File: config.mk
export PLATFORM = asap7
export DESIGN_NAME = mmio_console
export DESIGN_NICKNAME = d
export VERILOG_FILES = /design/src/rtl/mmio_console.sv
export SDC_FILE = /design/constraint.sdc
export NUM_CORES = 1
export LEC_CHECK = 0
export BUFFER_PORTS_ARGS = -buffer_cell BUFx2_ASAP7_75t_R
export CORE_MARGIN = 1
export CORE_UTILIZATION = 50
export CORNER = WC
export DETAILED_ROUTE_END_ITERATION = 6
export GPL_TIMING_DRIVEN = 0
export PLACE_DENSITY_LB_ADDON = 0.2
export SLEW_MARGIN = 10
export SYNTH_ARGS = -nofsm -noshare
export SYNTH_HDL_FRONTEND = slang
export SYNTH_SLANG_ARGS = --single-unit
File: constraint.sdc
# times in ps, capacitances in fF
create_clock -name clk -period 840 [get_ports clk]
set_input_delay 84 -clock clk [delete_from_list [all_inputs] [get_ports clk]]
set_output_delay 84 -clock clk [all_outputs]
set_load 0.5 [all_outputs]
File: src/rtl/mmio_console.sv
// mmio_console: console/exit peripheral on the core's data-memory write port.
//   Stores to PUTC_ADDR queue a character; a store to EXIT_ADDR ends the program.
//   Every other store is forwarded to the data RAM.
//   Ports:
//     clk, reset                  clock and asynchronous active-high reset
//     dmem_wready/waddr/wdata/wstrb  core write request
//     io_stall                    core must hold and retry the current write
//     ram_wready                  write forwarded to the data RAM
//     tx_valid/tx_data/tx_ready   outgoing character stream
//     exit_valid/exit_code        sticky termination flag and exit code
//     char_count                  characters popped since reset
module mmio_console #(
  parameter logic [31:0] PUTC_ADDR = 32'h8000001c,
  parameter logic [31:0] EXIT_ADDR = 32'h8000002c,
  parameter int          DEPTH     = 16
) (
  input  logic        clk,
  input  logic        reset,
  input  logic        dmem_wready,
  input  logic [31:0] dmem_waddr,
  input  logic [31:0] dmem_wdata,
  input  logic [3:0]  dmem_wstrb,
  output logic        io_stall,
  output logic        ram_wready,
  output logic        tx_valid,
  output logic [7:0]  tx_data,
  input  logic        tx_ready,
  output logic        exit_valid,
  output logic [31:0] exit_code,
  output logic [31:0] char_count
);

  localparam int AW = $clog2(DEPTH);

  typedef enum logic [1:0] {RUN, DRAIN, DONE} state_t;

  state_t          state_q;
  logic [AW:0]     wr_ptr_q, wr_ptr_d;
  logic [AW:0]     rd_ptr_q, rd_ptr_d;
  logic [7:0]      mem_q [DEPTH];
  logic            exit_valid_q;
  logic [31:0]     exit_code_q;
  logic [31:0]     char_count_q;

  logic addr_putc, addr_exit;
  logic hit_putc, hit_exit;
  logic empty, full, empty_next;
  logic push, pop;

  // Only byte lane 0 carries the character.
  logic unused_strb;
  assign unused_strb = ^dmem_wstrb[3:1];

  assign addr_putc = (dmem_waddr == PUTC_ADDR);
  assign addr_exit = (dmem_waddr == EXIT_ADDR);
  assign hit_putc  = dmem_wready && addr_putc && dmem_wstrb[0];
  assign hit_exit  = dmem_wready && addr_exit;

  // Extra pointer bit distinguishes full from empty when the indices match.
  assign empty = (wr_ptr_q == rd_ptr_q);
  assign full  = (wr_ptr_q[AW] != rd_ptr_q[AW]) &&
                 (wr_ptr_q[AW-1:0] == rd_ptr_q[AW-1:0]);

  assign pop  = !empty && tx_ready;
  // A full FIFO can still take a char when the head leaves in the same cycle.
  assign push = hit_putc && (state_q != DONE) && (!full || pop);

  assign wr_ptr_d   = push ? wr_ptr_q + 1'b1 : wr_ptr_q;
  assign rd_ptr_d   = pop  ? rd_ptr_q + 1'b1 : rd_ptr_q;
  assign empty_next = (wr_ptr_d == rd_ptr_d);

  assign io_stall   = (hit_putc && full && !pop) || (hit_exit && state_q == DRAIN);
  assign ram_wready = dmem_wready && !(addr_putc || addr_exit);

  assign tx_valid   = !empty;
  // Force zero when empty so stale entries never show after reset.
  assign tx_data    = empty ? 8'h00 : mem_q[rd_ptr_q[AW-1:0]];
  assign exit_valid = exit_valid_q;
  assign exit_code  = exit_code_q;
  assign char_count = char_count_q;

  // Storage array carries no reset; visibility is gated by the pointers.
  always_ff @(posedge clk) begin
    if (push) begin
      mem_q[wr_ptr_q[AW-1:0]] <= dmem_wdata[7:0];
    end
  end

  always_ff @(posedge clk or posedge reset) begin
    if (reset) begin
      state_q      <= RUN;
      wr_ptr_q     <= '0;
      rd_ptr_q     <= '0;
      exit_valid_q <= 1'b0;
      exit_code_q  <= '0;
      char_count_q <= '0;
    end else begin
      wr_ptr_q <= wr_ptr_d;
      rd_ptr_q <= rd_ptr_d;
      if (pop) begin
        char_count_q <= char_count_q + 32'd1;
      end
      case (state_q)
        RUN: begin
          if (hit_exit) begin
            exit_code_q <= dmem_wdata;
            if (empty) begin
              state_q      <= DONE;
              exit_valid_q <= 1'b1;
            end else begin
              state_q <= DRAIN;
            end
          end
        end
        DRAIN: begin
          // Terminate only once the last buffered char has been taken.
          if (empty_next) begin
            state_q      <= DONE;
            exit_valid_q <= 1'b1;
          end
        end
        DONE: begin
          state_q <= DONE;
        end
        default: state_q <= RUN;
      endcase
    end
  end

endmodule

==> impl_metrics.ini, run 1 <==
[outcome]
status = finished, final reports clean

[finish]
number_of_antenna_diodes = 0
layout-drive-gt1-share_pct = 44.0
footprint_of_the_flip_flops_and_latches_um2 = 66.5
multi_input_area_um2 = 70.8
areaGrowthSynthToFinish_pct = 19.4
filler_cell_count = 1543
finish.instance_area_um2 = 177
nets = 1482

[synth]
synth_cell_type_count = 28
netlist.area_leader.share_pct = 25.2
fraction_of_synthesized_cell_area_in_xor_and_xnor_cells_pct = 5.55
post_synthesis_compound_gate_area_fraction_pct = 20.1
synthesis.area_um2 = 148
ys_async_sr_fraction_pct = 37.6
postSynthRegisterBits = 205
yosys.cell_count.top_type = NAND2x1
combinational_family_with_the_most_area_after_synthesis = simple AND/OR/NAND/NOR gates
avgSynthCellArea_um2 = 0.135
synth.yosys.seq_area_share_pct = 44.8
yosysWarningCount = 1
yosysTopAreaCell = DFFHQNx1
yosys.area_share.adder_pct = 0
post_synth_most_frequent_cells = NAND2x1 (197), OA21x2 (159), DFFHQNx1 (128), INVx1 (100), DFFASRHQNx1 (77)
synth_top_flop_cell = DFFHQNx1
synthSimpleGateAreaFrac_pct = 22.1
synth.area.top_cells = DFFHQNx1 (25%), DFFASRHQNx1 (20%), NAND2x1 (12%)
synthesis.instances = 1102

[clock_tree]
clkLatencyLatePin_ps = 143
cts_post_setup_buffers_inserted = 0
cts_inserted_buffers = 26
cts.path.max_buffers = 3
cts.sinks = 205
cts_tree = done
cts_hold_buf = 53
ctsHtreeMaxLevel = 1
post_cts.resized_instances = 0
cts_root_buffer = BUFx4
cts_clock_pin_slew_for_the_worst_setup_and_hold_paths_ps = 23

[sta]
slew_viol_final = 0
timing.final.crit_share_pct = 92.0
fmax_mhz = 1290
setup-violations-final = 0
fin_skew_ps = 12.0
tightest_slew_ps = 116
final.setup.worst_slack_ps = 67.1
min_period_ps = 773
timing.final.hold_violations = 0
slew_headroom_pct = 63.6
grt_setup_unrepaired = false
final.setup.tns_ps = 0

[worst_setup_path]
crit_path_max_incr_delay_ps = 85
crit_arrival_ps = 689
path_cells = BUFx2, INVx1, BUFx2, BUFx2, AOI21x1, AO21x1, AO221x1, OA211x2, BUFx2, BUFx2
endpoint_kind = primary output
worst-setup-path-type = reg -> out
library_cell_contributing_the_largest_single_delay_on_the_critical_path = DFFASRHQNx1
worst_path_dominant_cell_family = buffers and inverters
crit_path_frequent_cell = BUFx2
required_time_of_the_critical_path_ps = 756
worstPathMaxFanout = 10
setup.worst_path.start_class = flip-flop
path_buf_inv = 6

[power_and_ir_drop]
share_of_power_burned_in_combinational_logic_pct = 32.7
power_frac_clock_pct = 29.3
p_sw_share_pct = 30.9
netSwitchingPower_w = 0.000198
leak_nw = 2210
power.density_nw_per_um2 = 3620
seqPwrFrac_pct = 38.0
peakVddDrop_uv = 1580
p_int_w = 0.000441

[place]
dpl-instance-area_um2 = 167
gp_routability_congestion = 0.561
port_buffers = 144
post_place_setup_slack_ps = 119
post-dp-hpwl_um = 2300

[floorplan]
die_area_um2 = 370
die_width_um = 19.2
floorplan.initialDensity_pct = 50.8
chipHeight_um = 19.2
pin_count = 148
core_area_um2 = 292
rows = 63

[detailed_routing]
route.vias.total = 10486
drt_first_iter_violations = 238
drt-m2-wl_um = 1210
postRouteAntennaNets = 0
routed_wl_um = 3130
via_per_inst = 6.75
dr_wl_m4_um = 279
m3_length_um = 1540
remaining_drc_errors = 0
drt_first_pass_iters = 4
detail_route.wl_per_cell_um = 2.02

[grt]
grt-ovfl-total = 0
grt_pass1_wl_um = 4900
globalRouteTotalUtil_pct = 10.2
grt_pass1_vias = 9693
grt_start_max_net_pins = 33

[run]
max-cap-violations = 0

[hold_path]
hp-class = in -> async
-- power groups by stage --
stage               Clock (W)  Combinational, W  Sequential, W
floorplan                   0          0.000154       0.000249
global placement            0          0.000204       0.000250
detailed placement          0          0.000205       0.000250
CTS                  0.000190          0.000209       0.000243
global route         0.000198          0.000220       0.000244
finish               0.000188          0.000210       0.000243
-- stage by stage --
step	utilization, %	total power (W)	std cells	hold slack (ps)
final	60.7	0.000641	1554	15.2
after global routing	60.7	0.000662	1554	6.27
after CTS	60.6	0.000642	1549	0.128
after detailed placement	57.0	0.000455	1450	80.4
after global placement	56.8	0.000454	1448	75.8
after floorplan	-	0.000402	1178	73.9
-- per-layer routing --
metal	vias to the layer above	share of wire, %	global-route usage, %
M2	5726	39	23.9
M7	-	0	0
M6	0	0	0
M1	4138	-	-
M5	0	3.5	2.15
M3	513	49	21.2
M4	109	8.9	2.23
-- layout by cell type (no fill, tap or decap), drive strengths merged, types with 17 or more instances in the layout --
| cell type | instances |
|---|---|
| DFFHQN | 128 |
| OA21 | 159 |
| OR3 | 34 |
| TIEHI | 77 |
| DFFASRHQN | 77 |
| NAND2 | 197 |
| OR4 | 25 |
| AND2 | 59 |
| OA211 | 17 |
| AOI21 | 21 |
| INV | 103 |
| NOR2 | 20 |
| XNOR2 | 46 |
| AO21 | 72 |
| BUF | 335 |
-- flip-flops by register name, summed over array words and instances, names as in the netlist --
signal / flops
char_count: 32
exit_code: 32
exit_valid: 1
mem_q: 128
rd_ptr_q: 5
state_q: 2
wr_ptr_q: 5
-- area by class of cell --
cell class / instances / share of cell area (%)
tap: 126 / 2.07
tie: 77 / 1.90
clock inverter: 3 / 0.0740
timing repair buffer: 204 / 8.67
sequential: 205 / 37.5
multi-input combinational: 708 / 39.9
clock buffer: 43 / 3.55
buffer: 88 / 3.76
inverter: 100 / 2.49
-- path summary, 6_finish.rpt --
check / from / depth (start not counted) / end / slack [ps]
setup / recovery: rd_ptr_q[0] / 10 / tx_data[4] / 67
hold / removal: reset / 4 / exit_code[12] / 15
setup reg to reg: rd_ptr_q[0] / 9 / char_count[30] / 151
hold reg to reg: mem_q[7][7] / 1 / mem_q[7][7] / 81
max in group asynchronous: reset / 6 / rd_ptr_q[1] / 678
min in group clk: dmem_wdata[5] / 3 / mem_q[0][5] / 20
-- worst register-to-register path: stages, from the launching register on --
cell	delay, ps
DFFASRHQNx1	80
BUFx2	53
XNOR2x2	70
AND5x1	58
OR4x1	78
OR3x1	69
OR3x1	75
OR4x1	77
OR4x1	70
XNOR2x1	20
-- logic make-up after synthesis --
kind of cell              count (synthesis)
AOI/OAI and AO/OA                       291
xor gates and xnor gates                 51
buffers and inverters                   188
DFF                                     205
other                                     1
and+or+nand+nor                         366
(Power assumes the default switching activity.)
==> run 2: changes to the inputs <==
--- a/config.mk
+++ b/config.mk
@@ -6,8 +6,10 @@
 export NUM_CORES = 1
 export LEC_CHECK = 0
 export BUFFER_PORTS_ARGS = -buffer_cell BUFx2_ASAP7_75t_R
+export CELL_PAD_IN_SITES_DETAIL_PLACEMENT = 0
+export CELL_PAD_IN_SITES_GLOBAL_PLACEMENT = 1
 export CORE_MARGIN = 1
-export CORE_UTILIZATION = 50
+export CORE_UTILIZATION = 47
 export CORNER = WC
 export DETAILED_ROUTE_END_ITERATION = 6
 export GPL_TIMING_DRIVEN = 0
==> constraint.sdc (replaced) <==
# times in ps, capacitances in fF
create_clock -name clk -period 840 [get_ports clk]
set_input_delay 84 -clock clk [delete_from_list [all_inputs] [get_ports clk]]
set_output_delay 84 -clock clk [all_outputs]
set_load 5 [all_outputs]
==> run 2 against run 1 <==
Flip-flop and latch count is the same; register-to-register slack worse by 7 ps; global-route usage fell by 0.17 points; critical path depth is the same; clock-buffer cell count grew 4.
==> impl_metrics.ini, run 2 (synthesis results as in run 1) <==
[clock_tree]
cts.sinks = 205
cts_inserted_buffers = 26
cts_hold_buf = 58
post_cts.resized_instances = 0
cts_tree = done
cts_post_setup_buffers_inserted = 0
cts_root_buffer = BUFx4
cts_clock_pin_slew_for_the_worst_setup_and_hold_paths_ps = 25
clkLatencyLatePin_ps = 142
ctsHtreeMaxLevel = 1
cts.path.max_buffers = 3

[sta]
tightest_slew_ps = 125
fin_skew_ps = 11.4
timing.final.crit_share_pct = 94.5
setup-violations-final = 0
final.setup.tns_ps = 0
slew_headroom_pct = 60.9
final.setup.worst_slack_ps = 46.2
min_period_ps = 794
timing.final.hold_violations = 0
slew_viol_final = 0
fmax_mhz = 1260
grt_setup_unrepaired = false

[floorplan]
die_width_um = 19.8
chipHeight_um = 19.8
die_area_um2 = 391
core_area_um2 = 311
floorplan.initialDensity_pct = 47.7
rows = 65
pin_count = 148

[detailed_routing]
remaining_drc_errors = 0
route.vias.total = 10568
routed_wl_um = 3270
postRouteAntennaNets = 0
detail_route.wl_per_cell_um = 2.09
via_per_inst = 6.77
drt_first_pass_iters = 4
drt_first_iter_violations = 202

[worst_setup_path]
worstPathMaxFanout = 10
crit_arrival_ps = 710
setup.worst_path.start_class = flip-flop
required_time_of_the_critical_path_ps = 756
endpoint_kind = primary output
worst-setup-path-type = reg -> out

[power_and_ir_drop]
p_sw_share_pct = 33.9
power.density_nw_per_um2 = 3830
power_frac_clock_pct = 28.8
seqPwrFrac_pct = 35.8
peakVddDrop_uv = 1960
leak_nw = 2220
netSwitchingPower_w = 0.000231
p_int_w = 0.000448
share_of_power_burned_in_combinational_logic_pct = 35.4

[place]
gp_routability_congestion = 0.564
post-dp-hpwl_um = 2400
post_place_setup_slack_ps = 114
port_buffers = 144

[finish]
multi_input_area_um2 = 70.8
final_cell_mix = BUFx2 (284), NAND2x1 (197), OA21x2 (159)
layout-drive-gt1-share_pct = 44.4
most_common_cell_after_layout_fill_and_taps_aside = BUFx2
number_of_antenna_diodes = 0
footprint_of_the_flip_flops_and_latches_um2 = 66.5
areaGrowthSynthToFinish_pct = 19.9
filler_cell_count = 1708
nets = 1484
largest_reg_flops = 128

[grt]
grt_start_max_net_pins = 36
globalRouteTotalUtil_pct = 9.99
grt-ovfl-total = 0
grt_pass1_wl_um = 5050
grt_pass1_vias = 9766

[hold_path]
hp-class = in -> reg

[run]
max-cap-violations = 0

[outcome]
status = finished, final reports clean
run 2: cell count changes in the layout (fill, tap and decap cells not counted):
cell    previous run  this run
BUFx2            282       284
BUFx24             1         0
INVx3              0         1
BUFx8             24        25
INVx1            102        99
BUFx10             0         3
BUFx4f             6         7
run 2: power by group through the flow:
stage | registers [W] | clock network [W] | logic [W]
final | 0.000244 | 0.000196 | 0.000241
after global routing | 0.000244 | 0.000206 | 0.000252
after CTS | 0.000243 | 0.000199 | 0.000241
after detailed placement | 0.000250 | 0 | 0.000237
after global placement | 0.000250 | 0 | 0.000236
after floorplan | 0.000249 | 0 | 0.000183
run 2: area by class of cell:
class	count	share of cell area, %
repair buffers	206	8.72
well taps	130	2.13
inverters	100	2.48
clock buffers	47	3.80
plain buffers	88	3.75
tie cells	77	1.89
multi-input cells	708	39.8
flip-flops and latches	205	37.4
clock inverters	1	0.0410
run 2: worst paths after layout:
check                           cells after the start              to     startpoint  slack [ps]
worst max-delay path                               10      tx_data[1]    rd_ptr_q[0]          46
worst min-delay path                                3     mem_q[0][6]  dmem_wdata[6]          21
worst max register to register                      9  char_count[30]    rd_ptr_q[0]         144
worst min register to register                      1     mem_q[7][7]    mem_q[7][7]          78
max in group asynchronous                           7     rd_ptr_q[1]          reset         668
min in group asynchronous                           5    exit_code[6]          reset          31
run 2: routing by layer:
layer / vias up / track usage [%] / wire length (um)
M4: 110 / 2.36 / 248
M3: 487 / 20.9 / 1580
M7: - / 0 / 0
M5: 0 / 2.08 / 119
M1: 4142 / - / -
M2: 5829 / 23.2 / 1320
M6: 0 / 0 / 0
run 2: metrics by stage:
| step | cell area [um2] | utilization [%] | std cells | hold WS (ps) | power, W |
|---|---|---|---|---|---|
| finish | 178 | 57.2 | 1562 | 20.5 | 0.000681 |
| detailed placement | 167 | 53.6 | 1454 | 77.9 | 0.000487 |
| CTS | 178 | 57.2 | 1560 | 0.375 | 0.000684 |
| global placement | 166 | 53.4 | 1452 | 75.9 | 0.000486 |
| floorplan | 152 | - | 1178 | 73.9 | 0.000432 |
| global route | 178 | 57.2 | 1562 | 12.0 | 0.000702 |
run 2: worst max-delay path: stages (launching register included):
cell and delay (ps):
DFFASRHQNx1 85, BUFx2 54, INVx1 25, BUFx2 55
BUFx2 77, AOI21x1 31, AO21x1 47, AO221x1 54
OA211x2 57, BUFx2 32, BUFx2 41
==> run 3: changes to the inputs <==
--- a/config.mk
+++ b/config.mk
@@ -5,6 +5,7 @@
 export SDC_FILE = /design/constraint.sdc
 export NUM_CORES = 1
 export LEC_CHECK = 0
+export ABC_AREA = 1
 export BUFFER_PORTS_ARGS = -buffer_cell BUFx2_ASAP7_75t_R
 export CELL_PAD_IN_SITES_DETAIL_PLACEMENT = 0
 export CELL_PAD_IN_SITES_GLOBAL_PLACEMENT = 1
==> run 3 against run 2 <==
Die area is 3.1% higher; synthesized area is 3.4% higher; core utilization is 0.17 points lower; first-iteration DRC count is 8.9% higher; clock power is 5% higher; worst setup slack better by 71 ps; non-clock buffer count is 19 lower; largest cell class unchanged; largest power group is now combinational cells.
==> impl_metrics.ini, run 3 <==
[floorplan]
die_width_um = 20.1
die_area_um2 = 403
floorplan.initialDensity_pct = 47.7
rows = 66
core_area_um2 = 321
chipHeight_um = 20.1
pin_count = 148

[detailed_routing]
routed_wl_um = 3390
drt_first_pass_iters = 6
remaining_drc_errors = 0
drt_first_iter_violations = 220
drt-m2-wl_um = 1420
m3_length_um = 1550
via_per_inst = 6.64
dr_wl_m4_um = 304
detail_route.wl_per_cell_um = 2.06
postRouteAntennaNets = 0
route.vias.total = 10913
top_signal_layer_used = M5

[clock_tree]
cts_root_buffer = BUFx4
cts_clock_pin_slew_for_the_worst_setup_and_hold_paths_ps = 24
cts.sinks = 205
cts.path.max_buffers = 3
post_cts.resized_instances = 0
clkLatencyLatePin_ps = 144
cts_tree = done
ctsHtreeMaxLevel = 1
cts_post_setup_buffers_inserted = 0
cts_inserted_buffers = 26

[worst_setup_path]
worstPathMaxFanout = 10
worst-setup-path-type = reg -> out
required_time_of_the_critical_path_ps = 756
setup.worst_path.start_class = flip-flop
endpoint_kind = primary output
crit_arrival_ps = 639
reg2reg_setup_slack_ps = 227

[synth]
synthSimpleGateAreaFrac_pct = 21.7
ys_async_sr_fraction_pct = 37.6
synthesis.instances = 1181
synthesis.area_um2 = 153
yosysWarningCount = 1
yosysTopAreaCell = DFFHQNx1
avgSynthCellArea_um2 = 0.130
yosys.area_share.adder_pct = 0
post_synthesis_compound_gate_area_fraction_pct = 22.2
synth_top_flop_cell = DFFHQNx1
netlist.area_leader.share_pct = 24.3
yosys.cell_count.top_type = AO21x1
combinational_family_with_the_most_area_after_synthesis = compound AO/OA/AOI/OAI gates
postSynthRegisterBits = 205
post_synth_most_frequent_cells = AO21x1 (313), NOR2x1 (212), INVx1 (137), DFFHQNx1 (128), DFFASRHQNx1 (77)
synth.area.top_cells = DFFHQNx1 (24%), DFFASRHQNx1 (19%), AO21x1 (18%)
synth_cell_type_count = 36
synth.yosys.seq_area_share_pct = 43.3
fraction_of_synthesized_cell_area_in_xor_and_xnor_cells_pct = 4.61

[power_and_ir_drop]
peakVddDrop_uv = 1310
leak_nw = 2210
total_power_w = 0.000743
power.density_nw_per_um2 = 4050

[sta]
slew_viol_final = 0
timing.final.crit_share_pct = 86.0
min_period_ps = 723
fin_skew_ps = 10.7
fmax_mhz = 1380
setup-violations-final = 0
grt_setup_unrepaired = false
final.setup.worst_slack_ps = 117
final.setup.tns_ps = 0
tightest_slew_ps = 136
timing.final.hold_violations = 0
slew_headroom_pct = 57.4

[place]
placed_cells_incl_taps = 1535
post-dp-hpwl_um = 2520
port_buffers = 144
post_place_setup_slack_ps = 228
gp_routability_congestion = 0.570

[finish]
filler_cell_count = 1777
multi_input_area_um2 = 74.4
largest_reg_flops = 128
number_of_antenna_diodes = 0
post_layout_nonfiller_instances = 1644
areaGrowthSynthToFinish_pct = 19.5
footprint_of_the_flip_flops_and_latches_um2 = 66.5
final_cell_mix = AO21x1 (313), BUFx2 (253), NOR2x1 (212)
nets = 1564
most_common_cell_after_layout_fill_and_taps_aside = AO21x1
final_util_pct = 57.1
layout-drive-gt1-share_pct = 28.2

[outcome]
status = finished, final reports clean

[run]
max-cap-violations = 0

[grt]
grt-ovfl-total = 0
grt_pass1_wl_um = 5200
globalRouteTotalUtil_pct = 9.97
grt_pass1_vias = 9823
grt_start_max_net_pins = 30

[hold_path]
hp-class = in -> async
run 3: cell types whose count changed in the layout (fill, tap and decap cells not counted), moves of 25 or more:
cell     before  now
AND2x2       59   17
AO21x1       72  313
BUFx2       284  253
INVx1        99  136
NAND2x1     197   60
NOR2x1       20  212
OA21x2      159   13
OR3x1        34    6
OR4x1        25    0
XNOR2x2      42    6
XOR2x2        5   37
run 3: cell families (layout without fill, tap and decap cells):
kind of cell	Yosys count	in the layout
buf+inv	206	461
other cells	1	77
xor+xnor	44	44
simple gates	354	354
compound gates	371	371
flops	205	205
run 3: metrics by stage:
stage               hold WS (ps)  cell area (um2)
floorplan                   77.6              157
global placement            81.0              171
detailed placement          82.1              172
CTS                         4.15              183
global route                1.23              183
finish                      10.3              183
run 3: critical path, stage by stage (launching register included):
cell and delay (ps):
DFFASRHQNx1 94, BUFx3 50, INVx1 47, BUFx2 66, AO21x1 42, AO21x1 40, AO21x1 34, AO21x1 40
AOI21x1 25, BUFx2 51
run 3: what timing repair did:
item,4_1_cts,5_1_grt
hold buffers,59,2
setup endpoints to repair,0,0
endpoints found under the hold margin,68,3
run 3: cell type report:
class | instances | share of cell area (%)
tie | 77 | 1.84
sequential | 205 | 36.3
buffer | 68 | 3.52
clock inverter | 1 | 0.0397
tap | 132 | 2.10
timing repair buffer | 207 | 8.50
multi-input combinational | 769 | 40.6
clock buffer | 47 | 3.85
inverter | 138 | 3.33
run 3: path summary, 6_finish.rpt:
check	from	to	cells past startpoint
worst min register to register	exit_valid	exit_valid	1
worst max register to register	wr_ptr_q[1]	mem_q[13][6]	13
worst max-delay path	rd_ptr_q[1]	tx_data[3]	9
worst min-delay path	reset	char_count[31]	4
max in group asynchronous	reset	state_q[1]	6
min in group clk	dmem_wdata[4]	mem_q[0][4]	3
run 3: power by group:
group          switching (W)  total (W)  leakage (nW)  internal [W]
Combinational       0.000169   0.000307          1460      0.000136
Sequential        0.00000602   0.000231           613      0.000225
Clock              0.0000820   0.000205           130      0.000123
Total               0.000257   0.000743          2210      0.000483
run 3: layer usage:
metal,vias to the layer above,global-route usage [%]
M7,-,0
M2,5895,25.1
M1,4333,-
M5,0,2.26
M6,0,0
M4,100,2.25
M3,585,19.2
